==> src/rtl/tl_rx_cpl_tag_tracker_if.sv <==
// ---------------------------------------------------------------------------
// tl_rx_cpl_tag_tracker_if
// Bundles the request, completion and status signals of the completion tag
// tracker.
//   master : the surrounding logic (drives configuration, TX requests and
//            RX completion headers; observes the tracker results)
//   slave  : the tracker itself
// Signals:
//   cfg_req_id, uc_en                         configuration
//   tx_req_valid/tag/byte_cnt                 non-posted request issued
//   rx_cpl_valid, rx_req_id/tag, rx_cpl_*     received completion header
//   uc_error(_tag), alloc_error, cpl_done(_tag), outstanding_cnt,
//   cpl_timeout(_tag)                         registered tracker results
// ---------------------------------------------------------------------------
interface tl_rx_cpl_tag_tracker_if #(
  parameter int unsigned REQUESTER_ID_WIDTH  = 16,
  parameter int unsigned REQUESTER_TAG_WIDTH = 10,
  parameter int unsigned NUM_TAGS            = 32,
  parameter int unsigned BYTE_COUNT_WIDTH    = 13
);
  localparam int unsigned CNT_W = $clog2(NUM_TAGS + 1);

  logic [REQUESTER_ID_WIDTH-1:0]  cfg_req_id;
  logic                           uc_en;
  logic                           tx_req_valid;
  logic [REQUESTER_TAG_WIDTH-1:0] tx_req_tag;
  logic [BYTE_COUNT_WIDTH-1:0]    tx_req_byte_cnt;
  logic                           rx_cpl_valid;
  logic [REQUESTER_ID_WIDTH-1:0]  rx_req_id;
  logic [REQUESTER_TAG_WIDTH-1:0] rx_req_tag;
  logic [2:0]                     rx_cpl_status;
  logic [BYTE_COUNT_WIDTH-1:0]    rx_cpl_byte_cnt;
  logic [BYTE_COUNT_WIDTH-1:0]    rx_cpl_payload_bytes;
  logic                           uc_error;
  logic [REQUESTER_TAG_WIDTH-1:0] uc_error_tag;
  logic                           alloc_error;
  logic                           cpl_done;
  logic [REQUESTER_TAG_WIDTH-1:0] cpl_done_tag;
  logic [CNT_W-1:0]               outstanding_cnt;
  logic                           cpl_timeout;
  logic [REQUESTER_TAG_WIDTH-1:0] cpl_timeout_tag;

  modport master (
    output cfg_req_id, uc_en, tx_req_valid, tx_req_tag, tx_req_byte_cnt,
           rx_cpl_valid, rx_req_id, rx_req_tag, rx_cpl_status,
           rx_cpl_byte_cnt, rx_cpl_payload_bytes,
    input  uc_error, uc_error_tag, alloc_error, cpl_done, cpl_done_tag,
           outstanding_cnt, cpl_timeout, cpl_timeout_tag
  );

  modport slave (
    input  cfg_req_id, uc_en, tx_req_valid, tx_req_tag, tx_req_byte_cnt,
           rx_cpl_valid, rx_req_id, rx_req_tag, rx_cpl_status,
           rx_cpl_byte_cnt, rx_cpl_payload_bytes,
    output uc_error, uc_error_tag, alloc_error, cpl_done, cpl_done_tag,
           outstanding_cnt, cpl_timeout, cpl_timeout_tag
  );
endinterface

==> src/rtl/tl_rx_cpl_tag_tracker.sv <==
// ---------------------------------------------------------------------------
// tl_rx_cpl_tag_tracker
// Outstanding non-posted request tracker. Every tag issued by TX is recorded
// with its expected byte count; received completions are matched against the
// table, final/error completions retire the tag, and unexpected completions
// and illegal allocations are flagged. All results are registered pulses that
// appear the cycle after the triggering input.
//
// Ports:
//   i_clk    clock
//   i_rst_n  asynchronous active-low reset (drops all outstanding tags)
//   bus      tl_rx_cpl_tag_tracker_if.slave (requests, completions, results)
//
// Optional feature macro: TL_RX_CPL_TIMEOUT_EN
//   When defined, a prescaler ticks every TICK_DIV cycles and a per-tag age
//   counter (TIMEOUT_WIDTH bits) retires stale tags through cpl_timeout.
//   When undefined, cpl_timeout and cpl_timeout_tag are tied to zero.
// ---------------------------------------------------------------------------
module tl_rx_cpl_tag_tracker #(
  parameter int unsigned REQUESTER_ID_WIDTH  = 16,
  parameter int unsigned REQUESTER_TAG_WIDTH = 10,
  parameter int unsigned NUM_TAGS            = 32,
  parameter int unsigned BYTE_COUNT_WIDTH    = 13,
  parameter int unsigned TIMEOUT_WIDTH       = 8,
  parameter int unsigned TICK_DIV            = 1024
) (
  input  logic                         i_clk,
  input  logic                         i_rst_n,
  tl_rx_cpl_tag_tracker_if.slave       bus
);
  localparam int unsigned TAG_W = REQUESTER_TAG_WIDTH;
  localparam int unsigned BC_W  = BYTE_COUNT_WIDTH;
  localparam int unsigned IDX_W = (NUM_TAGS > 1) ? $clog2(NUM_TAGS) : 1;
  localparam int unsigned CNT_W = $clog2(NUM_TAGS + 1);
  localparam int          NT    = int'(NUM_TAGS);
  // One extra bit so NUM_TAGS == 2^TAG_W still compares correctly.
  localparam logic [TAG_W:0] NUM_TAGS_EXT = (TAG_W + 1)'(NUM_TAGS);
  localparam logic [2:0]     STATUS_SC    = 3'b000;

  if (NUM_TAGS < 1 || NUM_TAGS > (1 << REQUESTER_TAG_WIDTH) ||
      TIMEOUT_WIDTH < 1 || TICK_DIV < 1) begin : g_bad_cfg
    $error("tl_rx_cpl_tag_tracker: illegal parameter combination");
  end

  // Tag table and registered outputs
  logic [NUM_TAGS-1:0] r_busy;
  logic [BC_W-1:0]     r_remaining [NUM_TAGS];
  logic                r_uc_error;
  logic [TAG_W-1:0]    r_uc_error_tag;
  logic                r_alloc_error;
  logic                r_cpl_done;
  logic [TAG_W-1:0]    r_cpl_done_tag;
  logic [CNT_W-1:0]    r_outstanding_cnt;
  logic                r_cpl_timeout;
  logic [TAG_W-1:0]    r_cpl_timeout_tag;

  // Decode
  logic             w_cpl_in_range;
  logic [IDX_W-1:0] w_cpl_idx;
  logic             w_cpl_busy;
  logic [BC_W-1:0]  w_cpl_rem;
  logic             w_cpl_sc;
  logic             w_cpl_match;
  logic             w_cpl_retire;
  logic             w_cpl_partial;
  logic             w_uc;
  logic             w_alloc_in_range;
  logic [IDX_W-1:0] w_alloc_idx;
  logic             w_alloc_legal;
  logic             w_to_retire;
  logic [IDX_W-1:0] w_to_idx;

  // Completion matching against the pre-edge table state
  always_comb begin
    w_cpl_in_range = ({1'b0, bus.rx_req_tag} < NUM_TAGS_EXT);
    w_cpl_idx      = bus.rx_req_tag[IDX_W-1:0];
    w_cpl_busy     = w_cpl_in_range && r_busy[w_cpl_idx];
    w_cpl_rem      = r_remaining[w_cpl_idx];
    w_cpl_sc       = (bus.rx_cpl_status == STATUS_SC);
    w_cpl_match    = bus.rx_cpl_valid && (bus.rx_req_id == bus.cfg_req_id) &&
                     w_cpl_busy && (!w_cpl_sc || (bus.rx_cpl_byte_cnt == w_cpl_rem));
    // Error status always retires; SC retires once the payload covers the rest.
    w_cpl_retire   = w_cpl_match && (!w_cpl_sc || (bus.rx_cpl_payload_bytes >= w_cpl_rem));
    w_cpl_partial  = w_cpl_match && !w_cpl_retire;
    w_uc           = bus.rx_cpl_valid && !w_cpl_match && bus.uc_en;
  end

  // Allocation legality; a tag retiring this cycle may be reissued at once
  always_comb begin
    w_alloc_in_range = ({1'b0, bus.tx_req_tag} < NUM_TAGS_EXT);
    w_alloc_idx      = bus.tx_req_tag[IDX_W-1:0];
    w_alloc_legal    = bus.tx_req_valid && w_alloc_in_range &&
                       (!r_busy[w_alloc_idx] ||
                        (w_cpl_retire && (w_cpl_idx == w_alloc_idx)) ||
                        (w_to_retire && (w_to_idx == w_alloc_idx)));
  end

`ifdef TL_RX_CPL_TIMEOUT_EN
  localparam int unsigned PRESC_W = (TICK_DIV > 1) ? $clog2(TICK_DIV) : 1;
  localparam logic [PRESC_W-1:0] PRESC_LAST = PRESC_W'(TICK_DIV - 1);
  localparam logic [TIMEOUT_WIDTH-1:0] AGE_MAX = {TIMEOUT_WIDTH{1'b1}};

  logic [PRESC_W-1:0]       r_presc;
  logic [TIMEOUT_WIDTH-1:0] r_age [NUM_TAGS];
  logic                     w_tick;
  logic [NUM_TAGS-1:0]      w_to_cand;

  assign w_tick = (r_presc == PRESC_LAST);

  // Timeout candidates; a tag hit by a matched completion is left to the completion
  always_comb begin
    w_to_cand = {NUM_TAGS{1'b0}};
    for (int i = 0; i < NT; i++) begin
      w_to_cand[i] = r_busy[i] && (r_age[i] == AGE_MAX) &&
                     !(w_cpl_match && (w_cpl_idx == IDX_W'(i)));
    end
  end

  // Lowest-index timed-out tag wins
  always_comb begin
    w_to_retire = 1'b0;
    w_to_idx    = {IDX_W{1'b0}};
    for (int i = NT - 1; i >= 0; i--) begin
      if (w_to_cand[i]) begin
        w_to_retire = 1'b1;
        w_to_idx    = IDX_W'(i);
      end else begin
        w_to_idx    = w_to_idx;
      end
    end
  end

  // Age tick prescaler
  always_ff @(posedge i_clk or negedge i_rst_n) begin
    if (!i_rst_n) begin
      r_presc <= {PRESC_W{1'b0}};
    end else if (w_tick) begin
      r_presc <= {PRESC_W{1'b0}};
    end else begin
      r_presc <= r_presc + PRESC_W'(1);
    end
  end

  // Per-tag saturating age counters
  always_ff @(posedge i_clk or negedge i_rst_n) begin
    if (!i_rst_n) begin
      for (int i = 0; i < NT; i++) r_age[i] <= {TIMEOUT_WIDTH{1'b0}};
    end else begin
      for (int i = 0; i < NT; i++) begin
        if ((w_alloc_legal && (w_alloc_idx == IDX_W'(i))) ||
            (w_cpl_match && (w_cpl_idx == IDX_W'(i))) ||
            (w_to_retire && (w_to_idx == IDX_W'(i))) ||
            !r_busy[i]) begin
          r_age[i] <= {TIMEOUT_WIDTH{1'b0}};
        end else if (w_tick && (r_age[i] != AGE_MAX)) begin
          r_age[i] <= r_age[i] + TIMEOUT_WIDTH'(1);
        end
      end
    end
  end
`else
  assign w_to_retire = 1'b0;
  assign w_to_idx    = {IDX_W{1'b0}};
`endif

  // Tag table, outstanding count and registered result pulses
  always_ff @(posedge i_clk or negedge i_rst_n) begin
    if (!i_rst_n) begin
      r_busy            <= {NUM_TAGS{1'b0}};
      for (int i = 0; i < NT; i++) r_remaining[i] <= {BC_W{1'b0}};
      r_uc_error        <= 1'b0;
      r_uc_error_tag    <= {TAG_W{1'b0}};
      r_alloc_error     <= 1'b0;
      r_cpl_done        <= 1'b0;
      r_cpl_done_tag    <= {TAG_W{1'b0}};
      r_outstanding_cnt <= {CNT_W{1'b0}};
      r_cpl_timeout     <= 1'b0;
      r_cpl_timeout_tag <= {TAG_W{1'b0}};
    end else begin
      r_uc_error    <= w_uc;
      r_alloc_error <= bus.tx_req_valid && !w_alloc_legal;
      r_cpl_done    <= w_cpl_retire;
      r_cpl_timeout <= w_to_retire;
      if (w_uc)         r_uc_error_tag    <= bus.rx_req_tag;
      if (w_cpl_retire) r_cpl_done_tag    <= bus.rx_req_tag;
      if (w_to_retire)  r_cpl_timeout_tag <= TAG_W'(w_to_idx);

      if (w_cpl_retire) begin
        r_busy[w_cpl_idx] <= 1'b0;
      end else if (w_cpl_partial) begin
        r_remaining[w_cpl_idx] <= w_cpl_rem - bus.rx_cpl_payload_bytes;
      end
      if (w_to_retire) r_busy[w_to_idx] <= 1'b0;
      // Allocation is applied last so a same-cycle reissue of a retiring tag sticks.
      if (w_alloc_legal) begin
        r_busy[w_alloc_idx]      <= 1'b1;
        r_remaining[w_alloc_idx] <= bus.tx_req_byte_cnt;
      end

      r_outstanding_cnt <= r_outstanding_cnt + CNT_W'(w_alloc_legal)
                           - CNT_W'(w_cpl_retire) - CNT_W'(w_to_retire);
    end
  end

  assign bus.uc_error        = r_uc_error;
  assign bus.uc_error_tag    = r_uc_error_tag;
  assign bus.alloc_error     = r_alloc_error;
  assign bus.cpl_done        = r_cpl_done;
  assign bus.cpl_done_tag    = r_cpl_done_tag;
  assign bus.outstanding_cnt = r_outstanding_cnt;
  assign bus.cpl_timeout     = r_cpl_timeout;
  assign bus.cpl_timeout_tag = r_cpl_timeout_tag;
endmodule
==> src/flat_wrapper.sv <==
// flat-port wrapper written by rule: the top's interface ports become plain ports
module tl_rx_cpl_tag_tracker_flat 
#(
  parameter int unsigned REQUESTER_ID_WIDTH  = 16,
  parameter int unsigned REQUESTER_TAG_WIDTH = 10,
  parameter int unsigned NUM_TAGS            = 32,
  parameter int unsigned BYTE_COUNT_WIDTH    = 13,
  parameter int unsigned TIMEOUT_WIDTH       = 8,
  parameter int unsigned TICK_DIV            = 1024
)
  (i_clk, i_rst_n, bus_cfg_req_id, bus_uc_en, bus_tx_req_valid, bus_tx_req_tag, bus_tx_req_byte_cnt, bus_rx_cpl_valid, bus_rx_req_id, bus_rx_req_tag, bus_rx_cpl_status, bus_rx_cpl_byte_cnt, bus_rx_cpl_payload_bytes, bus_uc_error, bus_uc_error_tag, bus_alloc_error, bus_cpl_done, bus_cpl_done_tag, bus_outstanding_cnt, bus_cpl_timeout, bus_cpl_timeout_tag);
  tl_rx_cpl_tag_tracker_if #(.REQUESTER_ID_WIDTH(REQUESTER_ID_WIDTH), .REQUESTER_TAG_WIDTH(REQUESTER_TAG_WIDTH), .NUM_TAGS(NUM_TAGS), .BYTE_COUNT_WIDTH(BYTE_COUNT_WIDTH)) bus_i ();
  input  logic i_clk;
  input  logic i_rst_n;
  input wire logic [$bits(bus_i.cfg_req_id)-1:0] bus_cfg_req_id;
  input wire logic [$bits(bus_i.uc_en)-1:0] bus_uc_en;
  input wire logic [$bits(bus_i.tx_req_valid)-1:0] bus_tx_req_valid;
  input wire logic [$bits(bus_i.tx_req_tag)-1:0] bus_tx_req_tag;
  input wire logic [$bits(bus_i.tx_req_byte_cnt)-1:0] bus_tx_req_byte_cnt;
  input wire logic [$bits(bus_i.rx_cpl_valid)-1:0] bus_rx_cpl_valid;
  input wire logic [$bits(bus_i.rx_req_id)-1:0] bus_rx_req_id;
  input wire logic [$bits(bus_i.rx_req_tag)-1:0] bus_rx_req_tag;
  input wire logic [$bits(bus_i.rx_cpl_status)-1:0] bus_rx_cpl_status;
  input wire logic [$bits(bus_i.rx_cpl_byte_cnt)-1:0] bus_rx_cpl_byte_cnt;
  input wire logic [$bits(bus_i.rx_cpl_payload_bytes)-1:0] bus_rx_cpl_payload_bytes;
  output wire logic [$bits(bus_i.uc_error)-1:0] bus_uc_error;
  output wire logic [$bits(bus_i.uc_error_tag)-1:0] bus_uc_error_tag;
  output wire logic [$bits(bus_i.alloc_error)-1:0] bus_alloc_error;
  output wire logic [$bits(bus_i.cpl_done)-1:0] bus_cpl_done;
  output wire logic [$bits(bus_i.cpl_done_tag)-1:0] bus_cpl_done_tag;
  output wire logic [$bits(bus_i.outstanding_cnt)-1:0] bus_outstanding_cnt;
  output wire logic [$bits(bus_i.cpl_timeout)-1:0] bus_cpl_timeout;
  output wire logic [$bits(bus_i.cpl_timeout_tag)-1:0] bus_cpl_timeout_tag;
  assign bus_i.cfg_req_id = bus_cfg_req_id;
  assign bus_i.uc_en = bus_uc_en;
  assign bus_i.tx_req_valid = bus_tx_req_valid;
  assign bus_i.tx_req_tag = bus_tx_req_tag;
  assign bus_i.tx_req_byte_cnt = bus_tx_req_byte_cnt;
  assign bus_i.rx_cpl_valid = bus_rx_cpl_valid;
  assign bus_i.rx_req_id = bus_rx_req_id;
  assign bus_i.rx_req_tag = bus_rx_req_tag;
  assign bus_i.rx_cpl_status = bus_rx_cpl_status;
  assign bus_i.rx_cpl_byte_cnt = bus_rx_cpl_byte_cnt;
  assign bus_i.rx_cpl_payload_bytes = bus_rx_cpl_payload_bytes;
  assign bus_uc_error = bus_i.uc_error;
  assign bus_uc_error_tag = bus_i.uc_error_tag;
  assign bus_alloc_error = bus_i.alloc_error;
  assign bus_cpl_done = bus_i.cpl_done;
  assign bus_cpl_done_tag = bus_i.cpl_done_tag;
  assign bus_outstanding_cnt = bus_i.outstanding_cnt;
  assign bus_cpl_timeout = bus_i.cpl_timeout;
  assign bus_cpl_timeout_tag = bus_i.cpl_timeout_tag;
  tl_rx_cpl_tag_tracker #(.REQUESTER_ID_WIDTH(REQUESTER_ID_WIDTH), .REQUESTER_TAG_WIDTH(REQUESTER_TAG_WIDTH), .NUM_TAGS(NUM_TAGS), .BYTE_COUNT_WIDTH(BYTE_COUNT_WIDTH), .TIMEOUT_WIDTH(TIMEOUT_WIDTH), .TICK_DIV(TICK_DIV)) u_core (.i_clk(i_clk), .i_rst_n(i_rst_n), .bus(bus_i));
endmodule
==> config.mk <==
export PLATFORM = asap7
export DESIGN_NAME = tl_rx_cpl_tag_tracker_flat
export DESIGN_NICKNAME = d
export VERILOG_FILES = /design/src/rtl/tl_rx_cpl_tag_tracker_if.sv /design/src/rtl/tl_rx_cpl_tag_tracker.sv /design/src/flat_wrapper.sv
export SDC_FILE = /design/constraint.sdc
export NUM_CORES = 1
export LEC_CHECK = 0
export BUFFER_PORTS_ARGS = -buffer_cell BUFx2_ASAP7_75t_R
export CORE_MARGIN = 1
export CORE_UTILIZATION = 50
export CORNER = TC
export DETAILED_ROUTE_END_ITERATION = 7
export PLACE_DENSITY = 0.78
export SETUP_SLACK_MARGIN = 2.0
export SYNTH_ARGS = -nofsm -noshare
export SYNTH_HDL_FRONTEND = slang
export SYNTH_SLANG_ARGS = --single-unit
==> constraint.sdc <==
# times in ps, capacitances in fF
create_clock -name i_clk -period 1025 [get_ports i_clk]
set_input_delay 102.5 -clock i_clk [delete_from_list [all_inputs] [get_ports i_clk]]
set_output_delay 102.5 -clock i_clk [all_outputs]
set_load 1 [all_outputs]
==> results.ini, run 1 <==
[status]
status=completed

[timing]
rsz0062_at_grt=false
setup-tns-final_ps=0
final.period_utilization_pct=87.5
final.setup_skew_ps=16.0
setup_violations=0
hold_viol=0
max_freq_ghz=1.12
relSlewSlack_pct=0.555
drv_slew=0
max_slew.worst_pin.slew_ps=318
whs_ps=13.8
min_period_ps=897

[final_layout]
final_nets=3562
finish.utilization_pct=53.5
final_area_um2=483
drive_gt1_share_pct=22.2
layout_common_cells=DFFASRHQNx1, TIEHIx1, OAI21x1
areaGrowthSynthToFinish_pct=6.18
instances_no_fill=3761
antennaDiodeCount=0

[job]
maxCapViolCount=0

[placement]
dp.cells=3706
hpwl_mm=8.57
portBuffers=127
dpl-instance-area_um2=470
gp_congestion=0.662

[die]
core_um2=901
die_w_um=32.1
start_util_pct=50.4
io_pins=139
dieArea_mm2=0.00103
die_h_um=32.1
num_rows=111

[setup_path]
cp_top_family=simple AND/OR/NAND/NOR gates
cp-end-kind=flop
setup.worst_path.start_class=input port
critPathKind=in -> reg
crit_buf_inv=4
critPathRequiredTime_ps=1118
crit_slowest_cell=AND4x1
cp_max_fo=48
cp.arrival_ps=990
path_cells=BUFx8 > INVx3 > BUFx3 > NAND2x1 > AO33x2 > OR4x1 > NOR2x1 > XNOR2x2 > OR5x1 > OA21x2 > OA21x2 > OAI21x1 > BUFx3 > AND4x1 > OR2x6 > OAI21x1
cpPeakStageDelay_ps=114

[route]
wl_per_cell_um=3.38
firstDrtPassIters=5
ant_nets=0
vias_per_cell=9.17
wirelength_mm=12.7
drc=0
drt_iter0_markers=1040
vias=34500

[pwr]
power.density_mw_per_mm2=2620
total_leakage_power_uw=0.415
peakVddDrop_v=0.00170

[logic_synthesis]
ys_types=48
ys_seq_area_share_pct=39.8
avgSynthCellArea_um2=0.146
ys_ff_latch=477
syn_area_um2=455
yosys_warnings=1
synth-async-reset-ratio_pct=100
syn_inst=3103
ys.flop_type=DFFASRHQNx1

[cts]
cts_tree=built
cts_max_path_buffers=3
clock_sinks=477
path_clk_slew_ps=17
cts_root_buffer=BUFx8
cts_buffers=28
post_cts_resize_count=0
clock_latency_ps=109
htree_levels=1

[hold_path]
hold_class=in -> async

[global_routing]
grt_usage_pct=14.3
grt_pass1_vias=28600
grt_max_degree=116
grt_pass1_wl_mm=18.2
grt_overflow=0

-- synthesized netlist by cell type (39+ instances only) --
| cell | instances | share of area [%] |
|---|---|---|
| NOR2x1 | 61 | 1.2 |
| DFFASRHQNx1 | 477 | 40 |
| OA211x2 | 175 | 4.5 |
| AOI22x1 | 379 | 12 |
| OR2x2 | 43 | 0.83 |
| INVx1 | 228 | 2.2 |
| AND4x1 | 57 | 1.3 |
| AO21x1 | 90 | 1.7 |
| BUFx6f | 39 | 1.3 |
| OA21x2 | 125 | 2.8 |
| BUFx2 | 247 | 4.0 |
| OAI21x1 | 404 | 10 |
| BUFx3 | 58 | 1.1 |
| AND3x1 | 63 | 1.2 |
| NAND2x1 | 340 | 6.5 |
-- sequential cells by signal, indices dropped and copies added, names as in the netlist --
register and count:
u_core.bus.uc_error 1, u_core.r_remaining 416, u_core.r_busy 32, u_core.bus.cpl_done 1
u_core.bus.alloc_error 1, u_core.bus.cpl_done_tag 10, u_core.bus.uc_error_tag 10, u_core.bus.outstanding_cnt 6
-- final timing paths --
check	start	to	slack (ps)	cells past startpoint
max in group asynchronous	i_rst_n	u_core.r_remaining[115]	741	5
min	i_rst_n	u_core.r_remaining[360]	14	2
min reg2reg	u_core.r_remaining[192]	u_core.r_remaining[192]	56	1
max	bus_rx_req_tag[1]	u_core.r_remaining[404]	128	16
max reg2reg	u_core.r_remaining[166]	u_core.r_remaining[404]	266	14
min in group i_clk	bus_tx_req_valid	u_core.bus.alloc_error	20	2
-- power breakdown --
part           internal [µW]  total [µW]  switching (µW)
Combinational           93.2         325             231
Sequential               483         501            17.5
Clock                    230         440             210
-- area by class of cell --
type | count | area [µm²]
clock buffers | 42 | 11.0
clock inverters | 10 | 1.12
fillers | 4543 | 419
inverters | 230 | 10.1
multi-input cells | 2018 | 231
flip-flops and latches | 477 | 181
well taps | 278 | 8.11
tie cells | 488 | 21.3
repair buffers | 218 | 19.2
-- cells by family after synthesis --
| family | share of synthesized area (%) |
|---|---|
| xor gates and xnor gates | 1.94 |
| buffers and inverters | 9.40 |
| DFF | 39.8 |
| and+or+nand+nor | 14.3 |
| AOI/OAI and AO/OA | 34.3 |
| other | 0.0192 |
| adders and majority gates | 0.234 |
-- what timing repair did --
action | in CTS | in global routing
endpoints found under the hold margin | 0 | 14
endpoints found under the setup margin | 0 | 0
hold buffers | 0 | 1
setup buffers | 0 | 0
-- layer usage --
metal / routed length [µm] / track usage, % / vias up
M1: - / - / 11200
M4: 2530 / 5.43 / 258
M5: 348 / 2.58 / 4
M6: 7 / 0 / 0
M2: 3800 / 34.3 / 19200
M7: 0 / 0 / -
M3: 6020 / 28.0 / 3818
-- metrics by stage --
stage          power (µW)  setup WS, ps
5_1_grt              1280           134
4_1_cts              1250           209
6_report             1270           128
3_5_place_dp          828           107
2_1_floorplan         762           309
3_3_place_gp          827           116
Note: power is estimated with default switching activity, not from simulation.
==> inputs of run 2 (changes only) <==
--- a/config.mk
+++ b/config.mk
@@ -6,7 +6,7 @@
 export NUM_CORES = 1
 export LEC_CHECK = 0
 export BUFFER_PORTS_ARGS = -buffer_cell BUFx2_ASAP7_75t_R
-export CORE_MARGIN = 1
+export CORE_MARGIN = 0.5
 export CORE_UTILIZATION = 50
 export CORNER = TC
 export DETAILED_ROUTE_END_ITERATION = 7
==> run 2 against run 1 <==
Sequential power is essentially flat. Clock skew grew 0.68 ps. Maximum frequency increased by 5.3%. Setup slack better by 45 ps. First-iteration DRC count fell by 2.3%. Global-route usage rose by 0.94 points. Final area shrank 0.45%. Power increased by 0.26%. Die area shrank 6.1%. Register-to-register slack about the same. Largest cell class unchanged.
==> results.ini, run 2 (same netlist as run 1, synthesis figures left out) <==
[die]
core_um2=901  ; unchanged
dieArea_um2=970  ; was 0.00103 mm²
num_rows=111  ; unchanged
start_util_pct=50.4  ; unchanged
io_pins=139  ; unchanged
die_h_um=31.1  ; was 32.1 µm
die_w_um=31.1  ; was 32.1 µm

[route]
vias=34100  ; was 34500
firstDrtPassIters=5  ; unchanged
wirelength_mm=12.6  ; was 12.7 mm
drt_iter0_markers=1016  ; was 1040
ant_nets=0  ; unchanged
drc=0  ; unchanged
vias_per_cell=9.12  ; was 9.17
wl_per_cell_um=3.37  ; was 3.38 µm

[cts]
cts_root_buffer=BUFx8  ; unchanged
cts_hold_buffers=0  ; unchanged
cts_buffers=28  ; unchanged
htree_levels=1  ; unchanged
cts_setup_buffers=0  ; unchanged
path_clk_slew_ps=20  ; was 17 ps
cts_tree=built  ; unchanged
post_cts_resize_count=0  ; unchanged
clock_latency_ps=110  ; was 109 ps
cts_max_path_buffers=3  ; unchanged
clock_sinks=477  ; unchanged

[timing]
max_freq_ghz=1.17  ; was 1.12 GHz
final.period_utilization_pct=83.1  ; was 87.5%
whs_ps=10.8  ; was 13.8 ps
setup_violations=0  ; unchanged
rsz0062_at_grt=false  ; unchanged
min_period_ps=852  ; was 897 ps
setup-tns-final_ps=0  ; unchanged
postLayoutSetupSlackWorst_ps=173  ; was 128 ps
relSlewSlack_pct=9.16  ; was 0.555%
drv_slew=0  ; unchanged
final.setup_skew_ps=16.7  ; was 16.0 ps
hold_viol=0  ; unchanged
max_slew.worst_pin.slew_ps=291  ; was 318 ps

[setup_path]
critPathKind=in -> reg  ; unchanged
critPathRequiredTime_ps=1114  ; was 1118 ps
cp_max_fo=98  ; was 48
cpPeakStageDelay_ps=124  ; was 114 ps
crit_slowest_cell=AND4x1  ; unchanged
setup.worst_path.start_class=input port  ; unchanged
path_cells=BUFx2 > BUFx6f > NOR2x1 > AND3x1 > AO33x2 > OR5x1 > OA21x2 > MAJx2 > AO21x1 > OA211x2 > OA21x2 > OAI21x1 > BUFx6f > AND4x1 > OR2x6 > OAI21x1  ; was BUFx8 > INVx3 > BUFx3 > NAND2x1 > AO33x2 > OR4x1 > NOR2x1 > XNOR2x2 > OR5x1 > OA21x2 > OA21x2 > OAI21x1 > BUFx3 > AND4x1 > OR2x6 > OAI21x1
cp-end-kind=flop  ; unchanged
cp.arrival_ps=941  ; was 990 ps

[global_routing]
grt_pass1_vias=28600  ; about the same
grt_max_degree=118  ; was 116
grt_usage_pct=15.2  ; was 14.3%
grt_pass1_wl_mm=18.1  ; was 18.2 mm
grt_overflow=0  ; unchanged

[placement]
hpwl_mm=8.33  ; was 8.57 mm
pre_cts_slack_ps=128  ; was 107 ps
portBuffers=127  ; unchanged
gp_congestion=0.654  ; was 0.662
dpl-instance-area_um2=468  ; was 470 µm²

[pwr]
peakVddDrop_v=0.00212  ; was 0.00170 V
total_leakage_power_uw=0.411  ; was 0.415 µW
power.density_mw_per_mm2=2640  ; was 2620 mW/mm²
power.total_uw=1270  ; about the same

[job]
maxCapViolCount=0  ; unchanged

[final_layout]
final_nets=3544  ; was 3562
final_area_um2=480  ; was 483 µm²
drive_gt1_share_pct=21.8  ; was 22.2%
top_register=u_core.r_remaining  ; unchanged
layout_common_cells=DFFASRHQNx1, TIEHIx1, OAI21x1  ; unchanged
areaGrowthSynthToFinish_pct=5.70  ; was 6.18%
largest_reg_flops=416  ; unchanged
antennaDiodeCount=0  ; unchanged
largestRegisters=u_core.r_remaining (416), u_core.r_busy (32)  ; unchanged

[hold_path]
hold_class=in -> async  ; unchanged

[status]
status=completed  ; unchanged

[run 2: cell types whose count changed in the layout (fill, tap and decap cells not counted)]
cell,before,now
BUFx3,72,60
BUFx6f,13,8
BUFx10,9,12
INVx4,4,2
INVx5,2,0
BUFx2,129,128
BUFx24,2,1
CKINVDCx10,1,0
INVx3,4,5
INVx8,0,1
[run 2: where the power goes]
part	internal (µW)	total, µW	switching [µW]
registers	483	500	17.3
logic	90.3	324	233
clock network	239	445	206
[run 2: worst paths after layout]
check | from | to | slack, ps | cells after the start
setup / recovery | bus_rx_req_tag[0] | u_core.r_remaining[197] | 173 | 16
hold reg to reg | u_core.r_remaining[29] | u_core.r_remaining[29] | 56 | 1
max in group asynchronous | i_rst_n | u_core.r_remaining[277] | 762 | 3
setup reg to reg | u_core.r_remaining[10] | u_core.r_remaining[197] | 264 | 14
min in group i_clk | bus_tx_req_valid | u_core.bus.alloc_error | 18 | 2
hold / removal | i_rst_n | u_core.bus.cpl_done_tag[9] | 11 | 2
[run 2: final cells by class]
class                      count  area (µm²)
fill                        4531         421
sequential                   477         181
multi-input combinational   2018         231
inverter                     230        10.1
clock inverter                 7       0.612
tie                          488        21.3
clock buffer                  44        11.5
timing repair buffer         200        17.0
tap                          278        8.11
[run 2: worst max-delay path: cells and delay by family]
family	cells	cell delay (ps)
and+or+nand+nor	5	376
AOI/OAI and AO/OA	7	242
buffers and inverters	3	104
adders and majority gates	1	36
[run 2: per-layer routing]
layer	vias to the layer above	track usage (%)	wire length, µm
M1	11200	-	-
M2	19000	35.9	3730
M3	3700	30.4	6040
M4	239	6.33	2540
M5	23	2.08	266
M6	0	0.222	33
M7	-	0	0
[run 2: stage by stage]
stage	util (%)	std cells
after floorplan	-	3589
after global placement	51.9	3689
after detailed placement	51.9	3689
after CTS	53.2	3740
after global routing	53.3	3742
final	53.3	3742
==> inputs of run 3 (changes only) <==
==> constraint.sdc (replaced) <==
# times in ps, capacitances in fF
create_clock -name i_clk -period 800 [get_ports i_clk]
set_input_delay 80 -clock i_clk [delete_from_list [all_inputs] [get_ports i_clk]]
set_output_delay 80 -clock i_clk [all_outputs]
set_load 1 [all_outputs]
==> run 3 against run 2 <==
Clock power increased by 23%. Non-clock buffer count is 89 higher. Combinational power grew 35%. Cell count increased by 2.4%. Clock-buffer cell count decreased by 5. Via count up 3.3%. Setup slack worse by 86 ps. Critical path type unchanged. Largest power group unchanged.
==> results.ini, run 3 (same netlist as run 1, synthesis figures left out) <==
[route]
drc=0  ; unchanged
wirelength_mm=13.1  ; was 12.6 mm
vias_per_cell=9.20  ; was 9.12
drt_iter0_markers=1215  ; was 1016
ant_nets=0  ; unchanged
vias=35200  ; was 34100
firstDrtPassIters=6  ; was 5
wl_per_cell_um=3.43  ; was 3.37 µm

[global_routing]
grt_usage_pct=15.9  ; was 15.2%
m4_usage_pct=6.95  ; was 6.33%
grt-busiest-layer=M2  ; unchanged
grt_max_degree=150  ; was 118
grt_pass1_vias=29100  ; was 28600
use_m3_pct=31.0  ; was 30.4%
grtUsagem2_pct=37.4  ; was 35.9%
grt_pass1_wl_mm=18.7  ; was 18.1 mm
grt_overflow=0  ; unchanged

[die]
core_um2=901  ; unchanged
dieArea_um2=970  ; unchanged
start_util_pct=50.4  ; unchanged
io_pins=139  ; unchanged
die_h_um=31.1  ; unchanged
die_w_um=31.1  ; unchanged
num_rows=111  ; unchanged

[cts]
cts_setup_buffers=0  ; unchanged
clock_latency_ps=107  ; was 110 ps
path_clk_slew_ps=17  ; was 20 ps
cts_max_path_buffers=3  ; unchanged
post_cts_resize_count=0  ; unchanged
clock_sinks=477  ; unchanged
htree_levels=1  ; unchanged
cts_root_buffer=BUFx8  ; unchanged
cts_buffers=28  ; unchanged
cts_tree=built  ; unchanged
cts_hold_buffers=7  ; was 0

[final_layout]
final_area_um2=490  ; was 480 µm²
areaGrowthSynthToFinish_pct=7.72  ; was 5.70%
finish.utilization_pct=54.3  ; was 53.3%
layout_common_cells=DFFASRHQNx1, TIEHIx1, OAI21x1  ; unchanged
multi_input_area_um2=231  ; unchanged
largestRegisters=u_core.r_remaining (416), u_core.r_busy (32)  ; unchanged
top_register=u_core.r_remaining  ; unchanged
antennaDiodeCount=0  ; unchanged
fillers=4504  ; was 4531
largest_reg_flops=416  ; unchanged
register_area_um2=181  ; unchanged
final_nets=3633  ; was 3544
drive_gt1_share_pct=23.8  ; was 21.8%

[timing]
max_slew.worst_pin.slew_ps=308  ; was 291 ps
setup_violations=0  ; unchanged
whs_ps=5.42  ; was 10.8 ps
max_freq_ghz=1.40
hold_viol=0  ; unchanged
rsz0062_at_grt=false  ; unchanged
setup-tns-final_ps=0  ; unchanged
final.period_utilization_pct=89.1
final.setup_skew_ps=14.3  ; was 16.7 ps
min_period_ps=713
drv_slew=0  ; unchanged
relSlewSlack_pct=3.61  ; was 9.16%

[job]
maxCapViolCount=0  ; unchanged

[placement]
dpl-instance-area_um2=477  ; was 468 µm²
portBuffers=127  ; unchanged
hpwl_mm=9.05  ; was 8.33 mm
gp_congestion=0.653  ; was 0.654

[setup_path]
cpPeakStageDelay_ps=78  ; was 124 ps
cp_max_fo=37  ; was 98
cp.arrival_ps=801  ; was 941 ps
critPathRequiredTime_ps=889  ; was 1114 ps
path_cells=BUFx2 > BUFx3 > NOR2x1 > AND3x1 > AO33x2 > OR5x1 > OA21x2 > MAJx2 > AO21x1 > OA211x2 > OA21x2 > OAI21x1 > BUFx6f > AND4x1 > BUFx6f > OR2x6 > OAI21x1  ; was BUFx2 > BUFx6f > NOR2x1 > AND3x1 > AO33x2 > OR5x1 > OA21x2 > MAJx2 > AO21x1 > OA211x2 > OA21x2 > OAI21x1 > BUFx6f > AND4x1 > OR2x6 > OAI21x1
crit_buf_inv=4  ; was 3
setup.worst_path.start_class=input port  ; unchanged
cp-end-kind=flop  ; unchanged
critPathKind=in -> reg  ; unchanged
cp_top_family=simple AND/OR/NAND/NOR gates  ; unchanged
crit_slowest_cell=AND4x1  ; unchanged

[pwr]
peakVddDrop_v=0.00191  ; was 0.00212 V
total_leakage_power_uw=0.428  ; was 0.411 µW
power.density_mw_per_mm2=3320  ; was 2640 mW/mm²

[hold_path]
hold_class=in -> async  ; unchanged

[status]
status=completed  ; unchanged

## run 3: cell types whose count changed in the layout (fill, tap and decap cells not counted), moves of 2 or more
cell,previous run,this run
BUFx10,12,3
BUFx6f,8,39
BUFx2,128,134
BUFx8,9,12
BUFx3,60,113
CKINVDCx5p33,0,2
INVx4,2,5
INVx5,0,2
## run 3: final timing paths
path / startpoint / end / slack [ps] / cells past startpoint
max reg2reg: u_core.r_remaining[187] / u_core.bus.outstanding_cnt[4] / 135 / 18
min in group i_clk: bus_tx_req_valid / u_core.bus.alloc_error / 13 / 3
min reg2reg: u_core.r_remaining[355] / u_core.r_remaining[355] / 55 / 1
min: i_rst_n / u_core.r_remaining[249] / 5 / 2
max: bus_rx_req_tag[2] / u_core.r_remaining[200] / 87 / 17
max in group asynchronous: i_rst_n / u_core.r_remaining[167] / 551 / 3
## run 3: report_power, final
group          switching (µW)  internal, µW
sequential               22.0           620
combinational             305           132
clock                     267           280
## run 3: worst register-to-register path, stage by stage (launching register included)
cell and delay [ps]:
DFFASRHQNx1 63, OR2x2 27, OAI21x1 15, AO32x1 42, OR5x1 75, OA21x2 46
MAJx2 36, AO21x1 24, OA211x2 36, OA21x2 40, OAI21x1 25, BUFx6f 32
AND2x2 38, AND2x2 24, FAx1 26, OR4x1 44, INVx1 11, AO21x1 18
XNOR2x2 24
## run 3: metal layers
layer	share of wire, %	up-vias	wire [µm]
M7	0.18	-	24
M6	0.28	8	37
M2	29	19600	3860
M5	2.6	16	344
M4	20	316	2670
M1	-	11400	-
M3	47	3896	6190
## run 3: cell type report
cell class | count | area share (%)
Timing Repair Buffer | 289 | 5.39
Tie cell | 488 | 4.36
Clock inverter | 12 | 0.307
Clock buffer | 39 | 2.13
Tap cell | 278 | 1.66
Sequential cell | 477 | 36.9
Multi-Input combinational cell | 2018 | 47.2
Inverter | 230 | 2.07
## run 3: through the flow
stage,power (µW),instances,worst slack [ps]
2_1_floorplan,976,3589,106
3_3_place_gp,1080,3773,12.4
3_5_place_dp,1080,3773,13.0
4_1_cts,1610,3831,118
5_1_grt,1650,3831,95.0
6_report,1630,3831,87.2
